File: src/rtl/spi_slave_sync_if.sv
// System-side and pin-side signals of the oversampled SPI slave, bundled for port lists.
interface spi_slave_sync_if #(
    parameter int DATA_W = 8
);
    logic              spi_sclk;
    logic              spi_cs;
    logic              spi_mosi;
    logic              spi_miso;
    logic              spi_miso_oe;
    logic [DATA_W-1:0] tx_data;
    logic              tx_valid;
    logic              tx_ready;
    logic [DATA_W-1:0] rx_data;
    logic              rx_valid;
    logic              rx_ready;

    modport slave (
        input  spi_sclk, spi_cs, spi_mosi, tx_data, tx_valid, rx_ready,
        output spi_miso, spi_miso_oe, tx_ready, rx_data, rx_valid
    );

    modport master (
        output spi_sclk, spi_cs, spi_mosi, tx_data, tx_valid, rx_ready,
        input  spi_miso, spi_miso_oe, tx_ready, rx_data, rx_valid
    );
endinterface

File: src/rtl/spi_slave_sync.sv
// SPI slave fully clocked by clk: pins are oversampled, edges detected, all CPOL/CPHA modes.
// Define SPI_SLAVE_SYNC_STATUS_EN to add sticky overrun/underrun flags with a clear input.
module spi_slave_sync #(
    parameter int DATA_W      = 8,
    parameter int CPOL        = 0,
    parameter int CPHA        = 0,
    parameter int SYNC_STAGES = 2
) (
    input  logic             clk,
    input  logic             rst,
    spi_slave_sync_if.slave  bus,
    output logic             busy
`ifdef SPI_SLAVE_SYNC_STATUS_EN
    ,
    output logic             ovr_flag,
    output logic             udr_flag,
    input  logic             status_clr
`endif
);
    localparam int                CNT_W    = $clog2(DATA_W);
    localparam logic [CNT_W-1:0]  LAST     = CNT_W'(DATA_W - 1);
    localparam logic              IDLE_LVL = (CPOL != 0);

    typedef enum logic {IDLE, ACTIVE} state_t;

    state_t                 state_q, state_d;
    logic [SYNC_STAGES-1:0] sclk_sync, cs_sync, mosi_sync;
    logic                   sclk_dly, cs_dly;
    logic [SYNC_STAGES:0]   sync_vld_p0;
    logic                   armed;
    logic                   sclk_s, cs_s, mosi_s;
    logic                   lead, trail, cs_fall, cs_rise;
    logic                   frame_start, sample, shift;
    logic                   word_done, load, tx_wr, rx_take;
    logic [CNT_W-1:0]       bit_cnt;
    logic [DATA_W-1:0]      shift_in, shift_in_nxt, shift_out, tx_buf, rx_word;
    logic                   out_bit, tx_full, rx_vld;

    // Synchroniser stage; armed stays low until a real high cs has been seen after reset
    always_ff @(posedge clk or posedge rst) begin
        if (rst) begin
            sclk_sync   <= '0;
            cs_sync     <= '1;
            mosi_sync   <= '0;
            sclk_dly    <= 1'b0;
            cs_dly      <= 1'b1;
            sync_vld_p0 <= '0;
            armed       <= 1'b0;
        end else begin
            sclk_sync   <= {sclk_sync[SYNC_STAGES-2:0], bus.spi_sclk};
            cs_sync     <= {cs_sync[SYNC_STAGES-2:0], bus.spi_cs};
            mosi_sync   <= {mosi_sync[SYNC_STAGES-2:0], bus.spi_mosi};
            sclk_dly    <= sclk_s;
            cs_dly      <= cs_s;
            sync_vld_p0 <= {sync_vld_p0[SYNC_STAGES-1:0], 1'b1};
            if (sync_vld_p0[SYNC_STAGES] && cs_s && cs_dly)
                armed <= 1'b1;
        end
    end

    assign sclk_s  = sclk_sync[SYNC_STAGES-1];
    assign cs_s    = cs_sync[SYNC_STAGES-1];
    assign mosi_s  = mosi_sync[SYNC_STAGES-1];
    assign lead    = (sclk_dly == IDLE_LVL) && (sclk_s != IDLE_LVL);
    assign trail   = (sclk_dly != IDLE_LVL) && (sclk_s == IDLE_LVL);
    assign cs_fall = armed && cs_dly && !cs_s;
    assign cs_rise = !cs_dly && cs_s;

    always_ff @(posedge clk or posedge rst) begin
        if (rst) state_q <= IDLE;
        else     state_q <= state_d;
    end

    always_comb begin
        state_d     = state_q;
        frame_start = 1'b0;
        sample      = 1'b0;
        shift       = 1'b0;
        case (state_q)
            IDLE: begin
                if (cs_fall) begin
                    state_d     = ACTIVE;
                    frame_start = 1'b1;
                end
            end
            ACTIVE: begin
                if (cs_rise) begin
                    state_d = IDLE;
                end else begin
                    sample = (CPHA != 0) ? trail : lead;
                    shift  = (CPHA != 0) ? lead  : trail;
                end
            end
            default: state_d = IDLE;
        endcase
    end

    assign shift_in_nxt = {shift_in[DATA_W-2:0], mosi_s};
    assign word_done    = sample && (bit_cnt == '0);
    assign load         = frame_start || word_done;
    assign tx_wr        = bus.tx_valid && !tx_full;
    assign rx_take      = word_done && (!rx_vld || bus.rx_ready);

    // Shift/receive stage; in CPHA=0 the trailing edge right after a reload must not shift
    always_ff @(posedge clk or posedge rst) begin
        if (rst) begin
            bit_cnt   <= LAST;
            shift_in  <= '0;
            shift_out <= '0;
            out_bit   <= 1'b0;
            tx_buf    <= '0;
            tx_full   <= 1'b0;
            rx_word   <= '0;
            rx_vld    <= 1'b0;
        end else begin
            if (frame_start)
                bit_cnt <= LAST;
            else if (sample)
                bit_cnt <= word_done ? LAST : bit_cnt - 1'b1;

            if (sample)
                shift_in <= shift_in_nxt;

            if (frame_start)
                out_bit <= 1'b0;

            if (load) begin
                shift_out <= tx_full ? tx_buf : '0;
            end else if (shift && ((CPHA != 0) || (bit_cnt != LAST))) begin
                shift_out <= shift_out << 1;
                out_bit   <= shift_out[DATA_W-1];
            end

            if (tx_wr) begin
                tx_buf  <= bus.tx_data;
                tx_full <= 1'b1;
            end else if (load) begin
                tx_full <= 1'b0;
            end

            if (rx_take) begin
                rx_word <= shift_in_nxt;
                rx_vld  <= 1'b1;
            end else if (rx_vld && bus.rx_ready) begin
                rx_vld <= 1'b0;
            end
        end
    end

    assign bus.spi_miso    = (state_q == ACTIVE) && ((CPHA != 0) ? out_bit : shift_out[DATA_W-1]);
    assign bus.spi_miso_oe = (state_q == ACTIVE);
    assign busy            = (state_q == ACTIVE);
    assign bus.tx_ready    = !tx_full;
    assign bus.rx_data     = rx_word;
    assign bus.rx_valid    = rx_vld;

`ifdef SPI_SLAVE_SYNC_STATUS_EN
    logic overrun, underrun;

    assign overrun  = word_done && rx_vld && !bus.rx_ready;
    assign underrun = load && !tx_full;

    always_ff @(posedge clk or posedge rst) begin
        if (rst) begin
            ovr_flag <= 1'b0;
            udr_flag <= 1'b0;
        end else begin
            if (overrun)         ovr_flag <= 1'b1;
            else if (status_clr) ovr_flag <= 1'b0;
            if (underrun)        udr_flag <= 1'b1;
            else if (status_clr) udr_flag <= 1'b0;
        end
    end
`endif
endmodule

File: src/flat_wrapper.sv
// flat-port wrapper written by rule: the top's interface ports become plain ports
module spi_slave_sync_flat 
#(
    parameter int DATA_W      = 8,
    parameter int CPOL        = 0,
    parameter int CPHA        = 0,
    parameter int SYNC_STAGES = 2
)
  (clk, rst, busy, bus_spi_sclk, bus_spi_cs, bus_spi_mosi, bus_tx_data, bus_tx_valid, bus_rx_ready, bus_spi_miso, bus_spi_miso_oe, bus_tx_ready, bus_rx_data, bus_rx_valid);
  spi_slave_sync_if #(.DATA_W(DATA_W)) bus_i ();
  input  logic clk;
  input  logic rst;
  output logic busy;
  input wire logic [$bits(bus_i.spi_sclk)-1:0] bus_spi_sclk;
  input wire logic [$bits(bus_i.spi_cs)-1:0] bus_spi_cs;
  input wire logic [$bits(bus_i.spi_mosi)-1:0] bus_spi_mosi;
  input wire logic [$bits(bus_i.tx_data)-1:0] bus_tx_data;
  input wire logic [$bits(bus_i.tx_valid)-1:0] bus_tx_valid;
  input wire logic [$bits(bus_i.rx_ready)-1:0] bus_rx_ready;
  output wire logic [$bits(bus_i.spi_miso)-1:0] bus_spi_miso;
  output wire logic [$bits(bus_i.spi_miso_oe)-1:0] bus_spi_miso_oe;
  output wire logic [$bits(bus_i.tx_ready)-1:0] bus_tx_ready;
  output wire logic [$bits(bus_i.rx_data)-1:0] bus_rx_data;
  output wire logic [$bits(bus_i.rx_valid)-1:0] bus_rx_valid;
  assign bus_i.spi_sclk = bus_spi_sclk;
  assign bus_i.spi_cs = bus_spi_cs;
  assign bus_i.spi_mosi = bus_spi_mosi;
  assign bus_i.tx_data = bus_tx_data;
  assign bus_i.tx_valid = bus_tx_valid;
  assign bus_i.rx_ready = bus_rx_ready;
  assign bus_spi_miso = bus_i.spi_miso;
  assign bus_spi_miso_oe = bus_i.spi_miso_oe;
  assign bus_tx_ready = bus_i.tx_ready;
  assign bus_rx_data = bus_i.rx_data;
  assign bus_rx_valid = bus_i.rx_valid;
  spi_slave_sync #(.DATA_W(DATA_W), .CPOL(CPOL), .CPHA(CPHA), .SYNC_STAGES(SYNC_STAGES)) u_core (.clk(clk), .rst(rst), .bus(bus_i), .busy(busy));
endmodule
File: config.mk
export PLATFORM = asap7
export DESIGN_NAME = spi_slave_sync_flat
export DESIGN_NICKNAME = d
export VERILOG_FILES = /design/src/rtl/spi_slave_sync_if.sv /design/src/rtl/spi_slave_sync.sv /design/src/flat_wrapper.sv
export SDC_FILE = /design/constraint.sdc
export NUM_CORES = 1
export LEC_CHECK = 0
export BUFFER_PORTS_ARGS = -buffer_cell BUFx2_ASAP7_75t_R
export CORE_ASPECT_RATIO = 1.25
export CORE_MARGIN = 3
export CORE_UTILIZATION = 45
export CORNER = TC
export DETAILED_ROUTE_END_ITERATION = 16
export GPL_ROUTABILITY_DRIVEN = 0
export PLACE_DENSITY = 0.73
export SYNTH_ARGS = -nofsm -noshare
export SYNTH_HDL_FRONTEND = slang
export SYNTH_SLANG_ARGS = --single-unit
export TNS_END_PERCENT = 10
File: constraint.sdc
# times in ps, capacitances in fF
create_clock -name clk -period 220 [get_ports clk]
set_clock_uncertainty 5 [all_clocks]
set_input_delay 33 -clock clk [delete_from_list [all_inputs] [get_ports clk]]
set_output_delay 33 -clock clk [all_outputs]
set_load 2 [all_outputs]
* After elaboration in Yosys (flattened, before gate mapping)
Cells that the tools add are included.
** Storage, ports and cells
- Output and inout port bits :: 13
- Input port bits :: 15
- Register bits after elaboration :: 49
** Cells by class
- Equality and inequality tests :: 1
- Reduce and logical (&&, ||, !) cells :: 24
- Bitwise gates (word level) :: 3
- Muxes and demuxes :: 18
- $add $sub $neg :: 1
** Operators by type and width (count)
- $mux W8 :: 3
- $logic_and A1 B1 Y1 :: 13
- $mux W1 :: 11
- $mux W3 :: 3
- $reduce_bool A2 Y1 :: 4
- $logic_not A1 Y1 :: 4
- $logic_not A3 Y1 :: 1
- $ne A3 B3 Y1 const B :: 1
- $not A1 Y1 :: 3
- $sub A3 B1 Y3 const B :: 1
- $logic_or A1 B1 Y1 :: 2
- $pmux W1 S2 :: 1

* Depth between registers and ports, before layout
- Word-level depth :: 8
- Depth in mapped cells :: 7
- Mapped depth without buffers :: 5

* Worst setup path before layout
Ideal clock, no wire load.
- Path kind :: reg-to-reg
- Start point :: reg u_core.state_q, in the netlist u_core.bus.spi_miso_oe
- End point :: reg u_core.rx_word[0], in the netlist u_core.bus.rx_data[0]
- Path buffers :: 2
- Stages on the path, launching flop included :: 7
- Data required time :: 196.2 ps
- Arrival :: 226.2 ps
- Library setup time :: 18.8 ps
- Path slack :: -30.0 ps
- Cells stage by stage :: DFFASRHQNx1 -> INVx4 -> AND4x1 -> AND3x1 -> BUFx6f -> BUFx6f -> OA21x2
** On the way
- Cells in the longest elaborated chain, start to end :: 3
** Ends and longest elaborated chain
- start: declaration :: RTL line spi_slave_sync.sv:26 : state_t state_q, state_d;
- start signal: assignment :: RTL line spi_slave_sync.sv:71 : else state_q <= state_d;
- $mux W1 :: RTL line spi_slave_sync.sv:79 : case (state_q)
- $logic_and A1 B1 Y1 :: RTL line spi_slave_sync.sv:99 : assign word_done = sample && (bit_cnt == '0);
- $logic_and A1 B1 Y1 :: RTL line spi_slave_sync.sv:102 : assign rx_take = word_done && (!rx_vld || bus.rx_ready);
- end signal: assignment :: RTL line spi_slave_sync.sv:142 : rx_word <= shift_in_nxt;
- end: declaration :: RTL line spi_slave_sync.sv:36 : logic [DATA_W-1:0] shift_in, shift_in_nxt, shift_out, tx_buf, rx_word;
No other way between the ends.
A chain may end at the register's enable or synchronous reset.

* Worst setup path after layout
- Start point :: reg u_core.state_q, in the netlist u_core.bus.spi_miso_oe
- End point :: reg u_core.bit_cnt[1]
** On the way
- Cells in the longest elaborated chain, start to end :: 5
** Ends and longest elaborated chain
- $mux W1 :: RTL line spi_slave_sync.sv:79
- $logic_and A1 B1 Y1 :: RTL line spi_slave_sync.sv:99
- $mux W3 :: RTL line spi_slave_sync.sv:119 : bit_cnt <= word_done ? LAST : bit_cnt - 1'b1;
- $mux W3 :: RTL line spi_slave_sync.sv:118 : else if (sample)
- $mux W3 :: RTL line spi_slave_sync.sv:116 : if (frame_start)
- end signal: assignment :: RTL line spi_slave_sync.sv:119
- end: declaration :: RTL line spi_slave_sync.sv:35 : logic [CNT_W-1:0] bit_cnt;
Several ways; a longest one is shown, not always the timed one. The select of a mux whose other input is x is not followed.

==> results.cfg <==
[outcome]
status = finished with violations
violations = negative setup slack

[sta]
period_minus_slack_ps = 241
worst_slack_ps = -20.6
final.period_utilization = 1.09
worstMarginPinSlew_ps = 76.0
maxSlewViolCount = 0
slew_headroom = 0.762
final-setup-viol-count = 30
fmax_ghz = 4.16
rsz0062_at_grt = true
hold_violations = 0

[setup_path]
arrival_ps = 280
cp_top_family = flip-flops
critPathKind = reg2reg
required_ps = 259
slowest_delay_ps = 80
cp.buffers_inverters = 1
path_cells = BUFx3, AO21x2, OR3x1, XNOR2x2, OR2x2
critPathMaxFanout = 5
end_kind = flip-flop
cp_slowest_cell = DFFASRHQNx1
startpoint_type = flip-flop

[route]
ant_nets = 0
drt-pass1-iter-count = 3
dr_wl_m4_um = 60
drtIter0Drc = 74
vias = 1893
drc = 0
drt_wl_total_um = 497
vias_per_cell = 5.06
wl_m2_um = 185
m3_length_um = 240
wl_per_cell_um = 1.33

[global_route]
grt_pass1_wl_um = 824
grt_overflow_total = 0
grt_max_degree = 36
grt_usage = 0.0309
grt_pass1_vias = 1858

[power_and_ir_drop]
internal_power_w = 0.000532
ir_drop_uv = 4100
netSwitchingFraction = 0.335
p_leak_nw = 27.3
pwr-share-seq = 0.513
pwr-share-clk = 0.158
switchingPower_w = 0.000268
combPwrFrac = 0.329
powerDensity_nw_per_um2 = 19700

[synth]
avgSynthCellArea_um2 = 0.165
synth_top_area_frac = 0.613
ys_ff_latch = 49
seq_area_frac_synth = 0.613
yosys-top-cells-area = DFFASRHQNx1 61%, NAND2x1 6.4%, OA21x2 5.7%
synthDistinctLibCells = 25
netlist_area_um2 = 30.3
syn_inst = 184
yosysTopAreaCell = DFFASRHQNx1
synth_warnings = 1

[die]
ios = 28
die_h_um = 15.2
row_count = 33
initial_core_util = 0.466
die_width_um = 13.3
dieArea_um2 = 202
coreArea_um2 = 65.0

[placement]
place_ws_ps = -18.1
io_buffers = 27
dpl_cell_area_um2 = 37.4
dp.cells = 336
hpwl_um = 376

[final_layout]
final_util = 0.626
layout.cells.non_filler = 374
drive_gt1_frac = 0.425
antenna_cells = 0
final_cell_mix = 59 x BUFx2, 50 x TIEHIx1, 49 x DFFASRHQNx1, 35 x INVx1, 22 x NAND2x1
syn2layout_area_growth_pct = 34.1
fin_area_um2 = 40.6
final_common_cell = BUFx2
fin_nets = 322

[clocking]
cts_buffer_depth = 2
cts-root-buf = BUFx2
clk_pin_slew_ps = 49
cts_tree = done
cts_max_level = 2
clock-sinks = 49
worstSkewPairLatency_ps = 59
cts_made_buffers = 5

[run]
cap_violations = 0

[worst_hold_path]
hold_class = in2async
## cells in the mapped netlist
cell type,number
DFFASRHQNx1,49
INVx1,37
NAND2x1,22
OA21x2,17
AND2x2,8
AOI21x1,8
AO222x2,6
OR2x2,5
OR3x1,4
AND4x1,3
BUFx2,3
BUFx6f,3
XNOR2x2,3
AO32x1,2
INVx2,2
NOR2x1,2
OAI21x1,2
AND3x1,1
AO21x1,1
AO21x2,1
INVx4,1
NOR2x2,1
OA211x2,1
OR4x1,1
TIEHIx1,1
## registers in the layout, indices dropped and copies added (netlist names)
| register | flops |
|---|---|
| u_core.armed | 1 |
| u_core.bit_cnt | 3 |
| u_core.bus.rx_data | 8 |
| u_core.bus.rx_valid | 1 |
| u_core.bus.spi_miso_oe | 1 |
| u_core.cs_dly | 1 |
| u_core.cs_sync | 2 |
| u_core.mosi_sync | 2 |
| u_core.sclk_dly | 1 |
| u_core.sclk_sync | 2 |
| u_core.shift_in | 7 |
| u_core.shift_out | 8 |
| u_core.sync_vld_p0 | 3 |
| u_core.tx_buf | 8 |
| u_core.tx_full | 1 |
## per-stage QoR
stage | setup TNS (ps) | hold WS, ps | total power [W]
after global placement | -246 | 33.5 | 0.000667
after CTS | -368 | 0.650 | 0.000804
after detailed placement | -288 | 33.6 | 0.000672
after global routing | -550 | 6.93 | 0.000833
after floorplan | -562 | 17.6 | 0.000613
final | -355 | 7.08 | 0.000800
## power by group through the flow
stage                     Clock, W  Combinational (W)  Sequential (W)
after detailed placement         0           0.000252        0.000420
after CTS                 0.000128           0.000265        0.000411
after global routing      0.000135           0.000281        0.000417
after global placement           0           0.000248        0.000419
after floorplan                  0           0.000198        0.000415
final                     0.000126           0.000264        0.000410
## worst register-to-register path, stage delays in order (launching register included)
cell,delay [ps]
DFFASRHQNx1,80
BUFx3,30
AO21x2,34
OR3x1,32
XNOR2x2,29
OR2x2,17
## cell families after synthesis
group	count (synthesis)	synth area share
AOI/OAI and AO/OA	38	0.148
xor gates and xnor gates	3	0.0159
buffers and inverters	46	0.0818
DFF	49	0.613
other	1	0.00144
and+or+nand+nor	47	0.140
## repair_timing
item | 4_1_cts | 5_1_grt
setup buffers | 0 | 0
setup endpoints to repair | 30 | 30
pin swaps | 9 | 5
hold buffers | 29 | 1
endpoints found under the hold margin | 26 | 1
gates resized for setup | 7 | 1
gates cloned | 0 | 0
## worst paths after layout
kind                                                  start                                 to  slack, ps  depth (start not counted)
setup / recovery           u_core.bus.spi_miso_oe$_DFF_PP0_      u_core.bit_cnt[1]$_DFFE_PP1P_        -21                          5
min in group clk                               bus_tx_valid       u_core.tx_buf[7]$_DFFE_PP0P_          9                          4
hold reg to reg               u_core.mosi_sync[0]$_DFF_PP0_      u_core.mosi_sync[1]$_DFF_PP0_         32                          1
max in group asynchronous                               rst    u_core.shift_out[4]$_DFFE_PP0P_        116                          5
setup reg to reg           u_core.bus.spi_miso_oe$_DFF_PP0_      u_core.bit_cnt[1]$_DFFE_PP1P_        -21                          5
hold / removal                                          rst  u_core.bus.rx_data[6]$_DFFE_PP0P_          7                          4
## cell type report
type                            instances  area (µm²)
Clock buffer                            5       0.365
Clock inverter                          3       0.525
Fill cell                             348        24.3
Inverter                               40        1.85
Multi-Input combinational cell         88        9.35
Sequential cell                        49        18.6
Tap cell                               66        1.92
Tie cell                               50        2.19
Timing Repair Buffer                   73        5.86
## routing by layer
metal | GRT usage | share of wire | up-vias
M5 | 0.00815 | 0.022 | 0
M2 | 0.0581 | 0.37 | 1043
M1 | - | - | 774
M4 | 0.0224 | 0.12 | 14
M6 | 0 | 0 | 0
M7 | 0 | 0 | -
M3 | 0.0625 | 0.48 | 62
No activity file was read; power rests on OpenSTA's default activity.
